**config.mk**
```make
export PLATFORM = asap7
export DESIGN_NAME = wb_stage_ctrl
export DESIGN_NICKNAME = d
export VERILOG_FILES = /design/src/rtl/wb_stage_ctrl.sv
export SDC_FILE = /design/constraint.sdc
export NUM_CORES = 1
export LEC_CHECK = 0
export BUFFER_PORTS_ARGS = -buffer_cell BUFx4_ASAP7_75t_R
export CAP_MARGIN = 20
export CORE_MARGIN = 2
export CORE_UTILIZATION = 59
export CORNER = TC
export CTS_CLUSTER_DIAMETER = 30
export DETAILED_ROUTE_END_ITERATION = 10
export GPL_TIMING_DRIVEN = 0
export MAX_ROUTING_LAYER = M5
export PLACE_DENSITY_LB_ADDON = 0.3
export SLEW_MARGIN = 10
export SYNTH_ARGS = -nofsm -noshare
export SYNTH_HDL_FRONTEND = slang
export SYNTH_SLANG_ARGS = --single-unit
export TNS_END_PERCENT = 30
```
**constraint.sdc**
```tcl
# times in ps, capacitances in fF
create_clock -name clk -period 560 [get_ports clk]
set_input_delay 112 -clock clk [delete_from_list [all_inputs] [get_ports clk]]
set_output_delay 112 -clock clk [all_outputs]
set_load 5 [all_outputs]
```
**src/rtl/wb_stage_ctrl.sv**
```systemverilog
// Write-back stage: owns the M/W pipeline register, decodes register-file write
// controls, and holds loads until memory data arrives or a watchdog expires.
module wb_stage_ctrl #(
  parameter int DATA_W       = 32,
  parameter int LOAD_TIMEOUT = 15
) (
  input  logic              clk,
  input  logic              reset,
  input  logic [31:0]       instr_in,
  input  logic              valid_in,
  input  logic              change_in,
  input  logic [DATA_W-1:0] alu_in,
  input  logic [DATA_W-1:0] pc8_in,
  input  logic              mem_rvalid,
  input  logic [DATA_W-1:0] mem_rdata,
  output logic              ready_out,
  output logic              regwrite,
  output logic [4:0]        waddr,
  output logic [DATA_W-1:0] wdata,
  output logic [1:0]        wdctr,
  output logic              busy,
  output logic              timeout_err
);

  localparam int               CNT_W    = $clog2(LOAD_TIMEOUT + 1);
  localparam logic [CNT_W-1:0] CNT_LAST = CNT_W'(LOAD_TIMEOUT - 1);

  localparam logic [5:0] OP_RTYPE  = 6'h00;
  localparam logic [5:0] OP_REGIMM = 6'h01;
  localparam logic [5:0] OP_JAL    = 6'h03;
  localparam logic [5:0] OP_ADDIU  = 6'h09;
  localparam logic [5:0] OP_ORI    = 6'h0D;
  localparam logic [5:0] OP_LUI    = 6'h0F;
  localparam logic [5:0] OP_LB     = 6'h20;
  localparam logic [5:0] OP_LH     = 6'h21;
  localparam logic [5:0] OP_LW     = 6'h23;

  localparam logic [5:0] FN_ROTRV  = 6'h06;
  localparam logic [5:0] FN_MOVZ   = 6'h0A;
  localparam logic [5:0] FN_ADDU   = 6'h21;
  localparam logic [5:0] FN_SUBU   = 6'h23;
  localparam logic [5:0] FN_OR     = 6'h25;
  localparam logic [5:0] FN_SLT    = 6'h2A;

  localparam logic [4:0] RT_BGEZAL = 5'h11;

  localparam logic [1:0] WD_ALU  = 2'b00;
  localparam logic [1:0] WD_MEM  = 2'b01;
  localparam logic [1:0] WD_LINK = 2'b10;

  typedef enum logic [1:0] {IDLE, EXEC, WAIT} state_t;

  state_t           state;
  logic [31:0]      instr_q;
  logic             change_q;
  logic [DATA_W-1:0] alu_q;
  logic [DATA_W-1:0] pc8_q;
  logic [CNT_W-1:0] cnt;

  function automatic logic is_load_op(input logic [5:0] op);
    return (op == OP_LW) || (op == OP_LH) || (op == OP_LB);
  endfunction

  // Pick the addressed half/byte out of the aligned word and extend it.
  function automatic logic [DATA_W-1:0] load_ext(input logic [31:0] word,
                                                 input logic [1:0]  ofs,
                                                 input logic [5:0]  op);
    logic [15:0]       half_v;
    logic [7:0]        byte_v;
    logic [DATA_W-1:0] res;
    half_v = ofs[1] ? word[31:16] : word[15:0];
    byte_v = word[{ofs, 3'b000} +: 8];
    res    = '0;
    case (op)
      OP_LH:   res = {{(DATA_W-16){half_v[15]}}, half_v};
      OP_LB:   res = {{(DATA_W-8){byte_v[7]}}, byte_v};
      default: res[31:0] = word;
    endcase
    return res;
  endfunction

  logic [5:0] op, funct;
  logic [4:0] rt, rd, sa;
  logic       is_rtype, is_movz, is_bgezal, is_jal, is_link, is_load, known, qual;
  logic       capture, timeout;
  logic       unused_rs;

  assign op    = instr_q[31:26];
  assign rt    = instr_q[20:16];
  assign rd    = instr_q[15:11];
  assign sa    = instr_q[10:6];
  assign funct = instr_q[5:0];
  // rs is consumed upstream; the write-back stage never needs it.
  assign unused_rs = ^instr_q[25:21];

  // NOTE: every signal written in always_comb gets a default first, so no latch is inferred.
  always_comb begin
    is_rtype  = (op == OP_RTYPE);
    is_movz   = is_rtype && (funct == FN_MOVZ);
    is_bgezal = (op == OP_REGIMM) && (rt == RT_BGEZAL);
    is_jal    = (op == OP_JAL);
    is_link   = is_jal || is_bgezal;
    is_load   = is_load_op(op);
    known     = is_link || is_load
             || (op == OP_ADDIU) || (op == OP_ORI) || (op == OP_LUI)
             || (is_rtype && ((funct == FN_ADDU) || (funct == FN_SUBU) ||
                              (funct == FN_OR)   || (funct == FN_SLT)  ||
                              (funct == FN_MOVZ) ||
                              ((funct == FN_ROTRV) && (sa == 5'd1))));

    waddr = rt;
    if (is_link)       waddr = 5'd31;
    else if (is_rtype) waddr = rd;

    wdctr = WD_ALU;
    if (is_load)      wdctr = WD_MEM;
    else if (is_link) wdctr = WD_LINK;

    qual = known && !((is_bgezal || is_movz) && change_q) && (waddr != 5'd0);
  end

  assign busy      = (state == WAIT);
  assign ready_out = (state != WAIT) || mem_rvalid;
  assign capture   = valid_in && ready_out;
  assign timeout   = (state == WAIT) && !mem_rvalid && (cnt == CNT_LAST);

  assign regwrite  = qual && ((state == EXEC) || ((state == WAIT) && mem_rvalid));
  assign wdata     = (state == WAIT) ? load_ext(mem_rdata[31:0], alu_q[1:0], op)
                   : (is_link ? pc8_q : alu_q);

  // NOTE: sequential state uses non-blocking assignments so every register samples pre-edge values.
  always_ff @(posedge clk or negedge reset) begin
    if (!reset) begin
      state       <= IDLE;
      instr_q     <= '0;
      change_q    <= 1'b0;
      alu_q       <= '0;
      pc8_q       <= '0;
      cnt         <= '0;
      timeout_err <= 1'b0;
    end else begin
      if (capture) begin
        instr_q  <= instr_in;
        change_q <= change_in;
        alu_q    <= alu_in;
        pc8_q    <= pc8_in;
        cnt      <= '0;
        state    <= is_load_op(instr_in[31:26]) ? WAIT : EXEC;
      end else begin
        case (state)
          EXEC:    state <= IDLE;
          WAIT: begin
            if (mem_rvalid || timeout) state <= IDLE;
            else                       cnt   <= cnt + CNT_W'(1);
          end
          default: state <= IDLE;
        endcase
      end
      if (timeout) timeout_err <= 1'b1;
    end
  end

endmodule

```
# Yosys cells after proc, flatten, opt, wreduce, memory -nomap -nowiden
# Index checks and enable logic that the tools add are counted.
[word_totals]
input_bits = 133
output_inout_bits = 43
ff_bits = 104
word_cells = 86
[op_classes]
add_sub_neg = 1
eq_ne = 25
n_reduce_logical = 37
n_mux = 15
n_shift = 1
[op_table]
columns = ["cell", "n"]
rows = [
  ["32-bit 2-to-1 mux", 2],
  ["32-bit case mux with 2 select lines", 1],
  ["6-bit == test, second input constant", 10],
  ["32-bit by 6-bit variable part select with 8-bit output", 1],
  ["6-bit by 4-bit == test with 1-bit output, second input constant", 4],
  ["1-bit logical OR", 19],
  ["16-bit 2-to-1 mux", 1],
  ["1-bit logical AND", 12],
  ["2-bit 2-to-1 mux", 6],
  ["4-bit 2-to-1 mux", 3],
  ["5-bit 2-to-1 mux", 2],
  ["6-bit by 1-bit == test with 1-bit output, second input constant", 1],
  ["6-bit by 2-bit == test with 1-bit output, second input constant", 1],
  ["6-bit by 3-bit == test with 1-bit output, second input constant", 1],
  ["6-bit logical NOT", 1],
  ["5-bit by 1-bit == test with 1-bit output, second input constant", 1],
  ["5-bit == test, second input constant", 1],
  ["5-bit nonzero test", 1],
  ["4-bit by 1-bit adder with 4-bit output, second input constant", 1],
  ["4-bit == test, second input constant", 1],
  ["2-bit inequality test, second input constant", 2],
  ["3-bit by 1-bit inequality test with 1-bit output, second input constant", 1],
  ["2-bit by 1-bit == test with 1-bit output, second input constant", 1],
  ["2-bit == test, second input constant", 1],
  ["3 further kinds", 4],
]

# Depth between registers and ports, before layout
# Gate-level depths: netlist of the first run.
[depth]
depth_word = 11
ltp_mapped = 10
ltp_nobuf = 6

# Worst setup path after synthesis of the first run
# Ideal clock, no wire load.
[synth_path]
kind = "flip-flop to output port"
startpoint = "register instr_q[28]"
endpoint = "output wdata[2]"
slack_ps = 139.9
stages_incl_launch_ff = 10
t_arrival_ps = 308.1
path_cell_list = "DFFASRHQNx1 -> AND4x2 -> AND5x2 -> AOI21x1 -> BUFx6f -> INVx4 -> BUFx12f -> BUFx12f -> AO21x1 -> OAI21x1"
[synth_via]
elab_chain_len = 5
[synth_rtl]
columns = ["element", "line", "text"]
rows = [
  ["start, declared", "54", "logic [31:0] instr_q;"],
  ["start signal, assigned", "143", "instr_q <= instr_in;"],
  ["6-bit by 1-bit == test with 1-bit output", "100", "is_bgezal = (op == OP_REGIMM) && (rt == RT_BGEZAL);"],
  ["1-bit logical AND", "100", ""],
  ["1-bit logical OR", "102", "is_link = is_jal || is_bgezal;"],
  ["32-bit 2-to-1 mux", "129", ": (is_link ? pc8_q : alu_q);"],
  ["32-bit 2-to-1 mux (*)", "128", "assign wdata = (state == WAIT) ? load_ext(mem_rdata[31:0], alu_q[1:0], op)"],
  ["end, declared", "19", "output logic [DATA_W-1:0] wdata,"],
]
# Mark *: on every way between the ends. The rest lies on a longest branch, timed or not.

# Worst setup path after layout of the first run
# Same ends and word-level chain as after synthesis.

==> results of run 1 <==
worst max path at each step:
stage             startpoint  slack [ps]   endpoint
5_1_grt          instr_q[28]           6   wdata[2]
3_3_place_gp   mem_rdata[15]          93  wdata[24]
4_1_cts          instr_q[26]          16   wdata[2]
2_1_floorplan    instr_q[28]         140   wdata[2]
3_5_place_dp   mem_rdata[15]          90  wdata[24]
6_report         instr_q[28]          17   wdata[2]
power breakdown:
part           internal (W)  leakage [nW]  switching (W)
clock network     0.0000540          2.25      0.0000693
logic             0.0000783          61.9      0.0000808
registers          0.000181          17.0      0.0000168
registers in the layout, summed over array words and instances (netlist names):
signal / count
timeout_err: 1
cnt: 4
state: 2
change_q: 1
pc8_q: 32
instr_q: 27
alu_q: 32
cells in the mapped netlist, drive strengths merged, types with 3 or more instances:
| cell | n | area [µm²] |
|---|---|---|
| OAI21 | 10 | 1.17 |
| AO32 | 19 | 2.22 |
| NOR2 | 70 | 6.12 |
| BUF | 52 | 4.40 |
| AND3 | 32 | 2.80 |
| OA211 | 4 | 0.467 |
| AO22 | 7 | 0.919 |
| AND5 | 3 | 0.525 |
| AND4 | 6 | 0.627 |
| INV | 43 | 1.92 |
| AOI211 | 23 | 4.02 |
| OAI22 | 9 | 1.31 |
| DFFASRHQN | 99 | 37.5 |
| AND2 | 15 | 1.31 |
| AO221 | 7 | 1.02 |
| AOI21 | 4 | 0.467 |
| NAND2 | 53 | 4.64 |
| AO21 | 127 | 11.1 |
| OA21 | 26 | 2.65 |
| OR2 | 3 | 0.262 |
metal layers:
metal  part of all wire [%]  global-route usage (%)  vias to the layer above
M3                       45                    20.4                      708
M2                       31                    23.5                     3846
M1                        -                       -                     2618
M5                      8.0                    5.78                        0
M4                       16                    4.52                      131
M6                        0                       -                        0
M7                        0                       -                        -
cell type report:
class	count	area, µm²	area share, %
plain buffers	52	4.40	3.92
clock buffers	14	1.62	1.44
clock inverters	2	0.204	0.182
inverters	43	1.94	1.73
multi-input cells	425	42.5	37.9
flip-flops and latches	99	37.5	33.4
well taps	88	2.57	2.28
tie cells	99	4.33	3.85
repair buffers	169	17.2	15.3
logic make-up (layout without fill, tap and decap cells):
| logic type | Yosys count | after routing |
|---|---|---|
| AO/OA/AOI/OAI | 237 | 237 |
| AND/OR/NAND/NOR | 187 | 187 |
| flip-flops | 99 | 99 |
| buffers and inverters | 95 | 280 |
| other | 1 | 99 |
| XOR/XNOR | 1 | 1 |
worst max-delay path: cells and delay by family (launching register included):
| family | cells | cell delay, ps |
|---|---|---|
| buffers and inverters | 5 | 116 |
| AOI/OAI and AO/OA | 3 | 51 |
| DFF | 1 | 77 |
| and+or+nand+nor | 2 | 110 |
per-stage QoR:
| stage | util [%] | instances | worst slack, ps | total power, W |
|---|---|---|---|---|
| 4_1_cts | 78.5 | 991 | 16.1 | 0.000480 |
| 3_5_place_dp | 77.3 | 975 | 89.5 | 0.000360 |
| 3_3_place_gp | 77.3 | 975 | 92.9 | 0.000358 |
| 6_report | 78.6 | 991 | 16.8 | 0.000480 |
| 5_1_grt | 78.6 | 991 | 5.76 | 0.000494 |
| 2_1_floorplan | - | 718 | 140 | 0.000301 |
==> flow_summary.yaml, run 1 <==
floorplanning:
  start_util_pct: 60.4
  chipHeight_um: 16.1
  die_x_um: 16.1
  fp.coreArea_um2: 143
  pin_count: 176
  rows: 44
  die-area_um2: 259
grt:
  grt_pass1_vias: 6677
  grt_max_degree: 100
  track_usage_pct: 14.3
  overflow: 0
  grt_pass1_wl_mm: 3.63
sta:
  finalMaxSlewViolations: 0
  finalSetupTns_ps: 0
  rsz0062_at_grt: "false"
  finClkSkew_ps: 4.76
  clock.fmax_mhz: 1840
  tightest_slew_ps: 251
  relSlewSlack_pct: 21.5
  finalSetupViolCount: 0
  fin_hold_ws_ps: 68.1
  min_period_ps: 543
  hold_violations: 0
  fin_crit_sh_pct: 97.0
logic_synthesis:
  syn_area_um2: 86.4
  synthSimpleGateAreaFrac_pct: 19.5
  ys_seq_elements: 99
  syn_area_per_cell_um2: 0.139
  async_reset_ff_share_pct: 100
  synth_xor_area_share_pct: 0.186
  synth-compound-area-share_pct: 29.6
  synthAdderAreaFrac_pct: 0
  synth_warnings: 1
  ys_types: 32
  ys.flop_type: "DFFASRHQNx1"
  synth_comb_area_leader: "compound AO/OA/AOI/OAI gates"
  synthCells: 620
  seq_area_frac_synth_pct: 43.4
run:
  cap_violations: 0
finish:
  final_common_cell: "BUFx4"
  final_cell_mix: "BUFx4 (178), AO21x1 (127), DFFASRHQNx1 (99), TIEHIx1 (99), NOR2x1 (70)"
  num-fill-cells: 715
  drive_above_1_share_pct: 32.1
  fin_nets: 1031
  design_area_um2: 112
  n_antenna_cell: 0
  synthToLayoutAreaGrowth_pct: 30.0
setup_path:
  slowest_delay_ps: 77
  r2r_start: "state[1]"
  end_kind: "output port"
  slowest_stage: "DFFASRHQNx1"
  rr_endpoint: "instr_q[8]"
  required_ps: 448
  start_kind: "flop"
  critical_path.most_common_cell: "BUFx12f"
  r2r_setup_slack_ps: 249
  path_cells: "AND4x2 -> AND5x2 -> AOI21x1 -> BUFx6f -> INVx4 -> BUFx12f -> BUFx12f -> AO21x1 -> OAI21x1 -> BUFx4"
  rr_worst_depth: 8
  crit_arrival_ps: 431
  crit_fanout: 10
  crit_type: "reg2out"
placement:
  place.gp.congestion: 0.669
  port_buffers: 169
  hpwl_mm: 1.92
  place_area_um2: 111
clocking:
  cts_resized: 0
  clk_path_buf_depth: 2
  cts_tree: "done"
  numClockSinks: 99
  postCtsSetupBuffers: 0
  cts_root_buffer: "BUFx4"
  clk_pin_slew_worst_paths_ps: 29
  cts_made_buffers: 9
  htreeDepth: 3
  cts_hold_buf: 0
  clk_latency_ps: 67
power:
  power.density_nw_per_um2: 4270
  ir_worst_vdd_v: 0.00174
  power_leakage_nw: 81.1
routing:
  wl_m4_um: 383
  m3_length_mm: 1.08
  drc_errors: 0
  ant_nets: 0
  routed_wl_mm: 2.41
  wl_m2_um: 743
  dr_total_vias: 7303
  wl_per_cell_um: 2.43
  initialDrtViolationCount: 187
  firstDrtPassIters: 4
  via_per_inst: 7.37
worst_hold_path:
  hold_end: "pc8_q[16]"
  min_from: "pc8_in[16]"
  worstHoldPathType: "in2reg"
  min_path_cells: 2
outcome:
  status: "finished clean"
Note: power is estimated with default switching activity, not from simulation.
==> run 2, diff against run 1 <==
Settings changed: CORE_MARGIN 2 to 1.5, CTS_CLUSTER_SIZE set to 16.
==> flow_summary.yaml, run 2 (synthesis results as in run 1) <==
power:
  ir_worst_vdd_v: 0.00166
  power.switching_w: 0.000172
  seqPwrFrac_pct: 40.7
  p_comb_share_pct: 32.9
  power_frac_clock_pct: 26.5
  swShare_pct: 35.3
  intPower_w: 0.000314
  power_leakage_nw: 81.2
  power.density_nw_per_um2: 4310
clocking:
  clk_path_buf_depth: 2
  cts_resized: 0
  cts_tree: "done"
  cts_root_buffer: "BUFx4"
  clk_pin_slew_worst_paths_ps: 32
  htreeDepth: 3
  clk_latency_ps: 69
  cts_hold_buf: 0
  cts_made_buffers: 9
  numClockSinks: 99
  postCtsSetupBuffers: 0
placement:
  hpwl_mm: 1.84
  place.gp.congestion: 0.652
  port_buffers: 169
  place_area_um2: 111
finish:
  num-fill-cells: 678
  drive_above_1_share_pct: 32.0
  n_antenna_cell: 0
  final_cell_mix: "BUFx4 (178), AO21x1 (127), DFFASRHQNx1 (99), TIEHIx1 (99), NOR2x1 (70)"
  synthToLayoutAreaGrowth_pct: 30.3
  final_common_cell: "BUFx4"
  largest_registers: "alu_q x32, pc8_q x32, instr_q x27"
  design_area_um2: 113
  fin_nets: 1031
floorplanning:
  chipHeight_um: 15.1
  start_util_pct: 60.4
  die_x_um: 15.1
  pin_count: 176
  fp.coreArea_um2: 143
  die-area_um2: 228
  rows: 44
routing:
  routed_wl_mm: 2.34
  initialDrtViolationCount: 252
  ant_nets: 0
  wl_m2_um: 706
  wl_m4_um: 368
  via_per_inst: 7.29
  dr_total_vias: 7222
  firstDrtPassIters: 4
  m3_length_mm: 1.09
  wl_per_cell_um: 2.36
  drc_errors: 0
sta:
  tightest_slew_ps: 263
  rsz0062_at_grt: "false"
  min_period_ps: 550
  hold_violations: 0
  relSlewSlack_pct: 18.0
  fin_crit_sh_pct: 98.2
  finalSetupViolCount: 0
  finalSetupTns_ps: 0
  finalMaxSlewViolations: 0
  clock.fmax_mhz: 1820
  finClkSkew_ps: 4.49
run:
  cap_violations: 0
setup_path:
  path_cells: "AND4x2 -> AND5x2 -> AOI21x1 -> BUFx6f -> INVx4 -> BUFx12f -> BUFx12f -> AO21x1 -> OAI21x1 -> BUFx4"
  slowest_stage: "DFFASRHQNx1"
  critical_path.most_common_cell: "BUFx12f"
  slowest_delay_ps: 80
  start_kind: "flop"
  required_ps: 448
  crit_fanout: 10
  crit_type: "reg2out"
  crit_arrival_ps: 438
  end_kind: "output port"
worst_hold_path:
  worstHoldPathType: "in2reg"
grt:
  track_usage_pct: 16.1
  grt_max_degree: 100
  grt_pass1_vias: 6809
  grt_pass1_wl_mm: 3.55
  overflow: 0
outcome:
  status: "finished clean"
## run 2: cell count changes in the layout (fill, tap and decap cells not counted), sizes merged
cell / previous run / this run
BUF: 235 / 234
CKINVDC: 0 / 1
## run 2: cell type report
class,count,area [µm²],area share [%]
sequential,99,37.5,33.3
inverter,43,1.92,1.71
timing repair buffer,169,17.2,15.3
buffer,52,4.40,3.91
clock inverter,3,0.525,0.466
clock buffer,13,1.57,1.40
multi-input combinational,425,42.5,37.8
tap,88,2.57,2.28
tie,99,4.33,3.84
## run 2: worst paths after layout
kind / start / end / slack, ps / cells past startpoint
max: instr_q[29] / wdata[2] / 10 / 10
max reg2reg: state[1] / instr_q[8] / 251 / 8
min reg2reg: timeout_err / timeout_err / 67 / 2
min in group asynchronous: reset / alu_q[6] / 75 / 1
max in group asynchronous: reset / pc8_q[21] / 414 / 1
min: alu_in[30] / alu_q[30] / 64 / 2
## run 2: power by group through the flow
stage               registers [W]  logic [W]  clock network [W]
finish                   0.000198   0.000160           0.000129
global route             0.000199   0.000166           0.000134
CTS                      0.000197   0.000159           0.000128
detailed placement       0.000202   0.000158                  0
global placement         0.000202   0.000156                  0
floorplan                0.000200   0.000101                  0
## run 2: critical path, delay by kind of cell (launching register included)
family / cells / cell delay [ps]
AOI/OAI and AO/OA: 3 / 50
DFF: 1 / 80
and+or+nand+nor: 2 / 111
buffers and inverters: 5 / 117
## run 2: layer usage
layer | track usage, % | part of all wire (%) | vias up
M6 | - | 0 | 0
M4 | 4.86 | 16 | 135
M3 | 23.7 | 46 | 710
M5 | 5.45 | 7.5 | 0
M1 | - | - | 2618
M2 | 26.8 | 30 | 3759
M7 | - | 0 | -
## run 2: stage by stage
| step | std cells | setup WS [ps] | util (%) | power [W] | hold WS, ps |
|---|---|---|---|---|---|
| after detailed placement | 975 | 89.5 | 77.3 | 0.000360 | 68.3 |
| after global placement | 975 | 92.8 | 77.3 | 0.000358 | 67.9 |
| after floorplan | 718 | 140 | - | 0.000301 | 67.8 |
| after global routing | 991 | 0.639 | 78.7 | 0.000498 | 59.7 |
| after CTS | 991 | 15.0 | 78.7 | 0.000484 | 64.8 |
| final | 991 | 10.1 | 78.7 | 0.000486 | 64.1 |
==> run 3, diff against run 2 <==
Settings changed: ABC_AREA set to 1, CORE_UTILIZATION 59 to 60.
==> flow_summary.yaml, run 3 <==
grt:
  track_usage_pct: 15.2
  grt_pass1_vias: 6938
  grt_max_degree: 100
  overflow: 0
  grt_pass1_wl_mm: 3.55
setup_path:
  required_ps: 448
  start_kind: "flop"
  crit_type: "reg2out"
  rr_worst_depth: 11
  end_kind: "output port"
  crit_arrival_ps: 433
  crit_fanout: 10
logic_synthesis:
  async_reset_ff_share_pct: 100
  syn_area_per_cell_um2: 0.132
  ys_seq_elements: 99
  syn_area_um2: 94.1
  post-synth-top-area-cell: "DFFASRHQNx1"
  post-synth-top-area-fraction_pct: 39.9
  synthTopCellsByCount: "AO21x1 (125), NOR2x1 (102), DFFASRHQNx1 (99)"
  seq_area_frac_synth_pct: 39.9
  synth_area_leaders: "DFFASRHQNx1 (40%), AO21x1 (12%), NOR2x1 (9.5%)"
  synthCells: 712
  ys_types: 28
  yosysMostFrequentCell: "AO21x1"
  synth_warnings: 1
  ys.flop_type: "DFFASRHQNx1"
run:
  cap_violations: 0
clocking:
  clk_pin_slew_worst_paths_ps: 29
  numClockSinks: 99
  cts_resized: 0
  clk_path_buf_depth: 2
  postCtsSetupBuffers: 0
  cts_hold_buf: 0
  cts_tree: "done"
  clk_latency_ps: 67
  htreeDepth: 3
  cts_root_buffer: "BUFx4"
  cts_made_buffers: 9
outcome:
  status: "finished clean"
finish:
  final_cells: 1085
  design_area_um2: 120
  final_cell_mix: "BUFx4 (179), AO21x1 (125), NOR2x1 (102)"
  largest_registers: "alu_q x32, pc8_q x32, instr_q x27"
  synthToLayoutAreaGrowth_pct: 27.5
  fin_nets: 1124
  final_common_cell: "BUFx4"
  drive_above_1_share_pct: 31.8
  n_antenna_cell: 0
placement:
  pre_cts_ws_ps: 80.1
  place.gp.congestion: 0.690
  port_buffers: 170
  place_area_um2: 118
  hpwl_mm: 1.89
  place_inst: 1070
routing:
  firstDrtPassIters: 4
  drc_errors: 0
  via_per_inst: 6.95
  wl_per_cell_um: 2.16
  ant_nets: 0
  initialDrtViolationCount: 147
  dr_total_vias: 7540
  routed_wl_mm: 2.35
sta:
  finClkSkew_ps: 3.67
  finalWorstSetupSlack_ps: 15.1
  relSlewSlack_pct: 19.2
  fin_hold_ws_ps: 55.2
  fin_crit_sh_pct: 97.3
  hold_violations: 0
  finalMaxSlewViolations: 0
  finalSetupTns_ps: 0
  rsz0062_at_grt: "false"
  min_period_ps: 545
  tightest_slew_ps: 259
  clock.fmax_mhz: 1840
  finalSetupViolCount: 0
floorplanning:
  start_util_pct: 62.1
  chipHeight_um: 15.5
  die-area_um2: 241
  die_x_um: 15.5
  rows: 45
  pin_count: 176
  fp.coreArea_um2: 152
power:
  ir_worst_vdd_v: 0.00152
  power.density_nw_per_um2: 4100
  power_leakage_nw: 87.7
worst_hold_path:
  min_path_cells: 1
  worstHoldPathType: "reg2reg"
-- run 3: cell families after synthesis --
kind of cell | share of synthesized area, %
AO/OA/AOI/OAI | 28.5
AND/OR/NAND/NOR | 24.7
buffers and inverters | 6.88
flip-flops | 39.9
other | 0.0465
-- run 3: critical path: stages, from the launching register on --
cell	delay (ps)
DFFASRHQNx1	94
NAND2x2	34
NOR2x1	29
AND2x4	29
OAI21x1	19
OAI21x1	49
BUFx6f	38
OAI21x1	20
OAI21x1	14
BUFx4	32
-- run 3: per-stage QoR --
step	util [%]	power, W
after global routing	79.2	0.000506
after global placement	78.1	0.000378
after detailed placement	78.1	0.000379
after CTS	79.2	0.000492
final	79.2	0.000492
after floorplan	-	0.000319
-- run 3: final cells by class --
| class | instances | area, µm² |
|---|---|---|
| buffer | 44 | 3.78 |
| clock buffer | 12 | 1.37 |
| clock inverter | 3 | 0.262 |
| fill | 789 | 31.5 |
| inverter | 58 | 2.70 |
| multi-input combinational | 510 | 50.1 |
| sequential | 99 | 37.5 |
| tap | 90 | 2.62 |
| tie | 99 | 4.33 |
| timing repair buffer | 170 | 17.4 |
-- run 3: worst paths after layout --
kind / start / to / slack, ps
setup / recovery: instr_q[28] / wdata[27] / 15
hold / removal: timeout_err / timeout_err / 55
setup reg to reg: state[1] / pc8_q[30] / 233
hold reg to reg: timeout_err / timeout_err / 55
max in group asynchronous: reset / instr_q[11] / 415
min in group asynchronous: reset / alu_q[20] / 79
-- run 3: report_power, final --
| part | leakage, nW | switching (W) | internal [W] |
|---|---|---|---|
| logic | 68.7 | 0.0000946 | 0.0000834 |
| registers | 17.0 | 0.0000156 | 0.000181 |
| clock network | 2.00 | 0.0000697 | 0.0000470 |
-- run 3: layer usage --
metal  GRT usage, %  wire length [µm]
M2             25.6               750
M3             22.7              1120
M4             3.83               328
M5             5.37               153
M6                -                 0
M7                -                 0
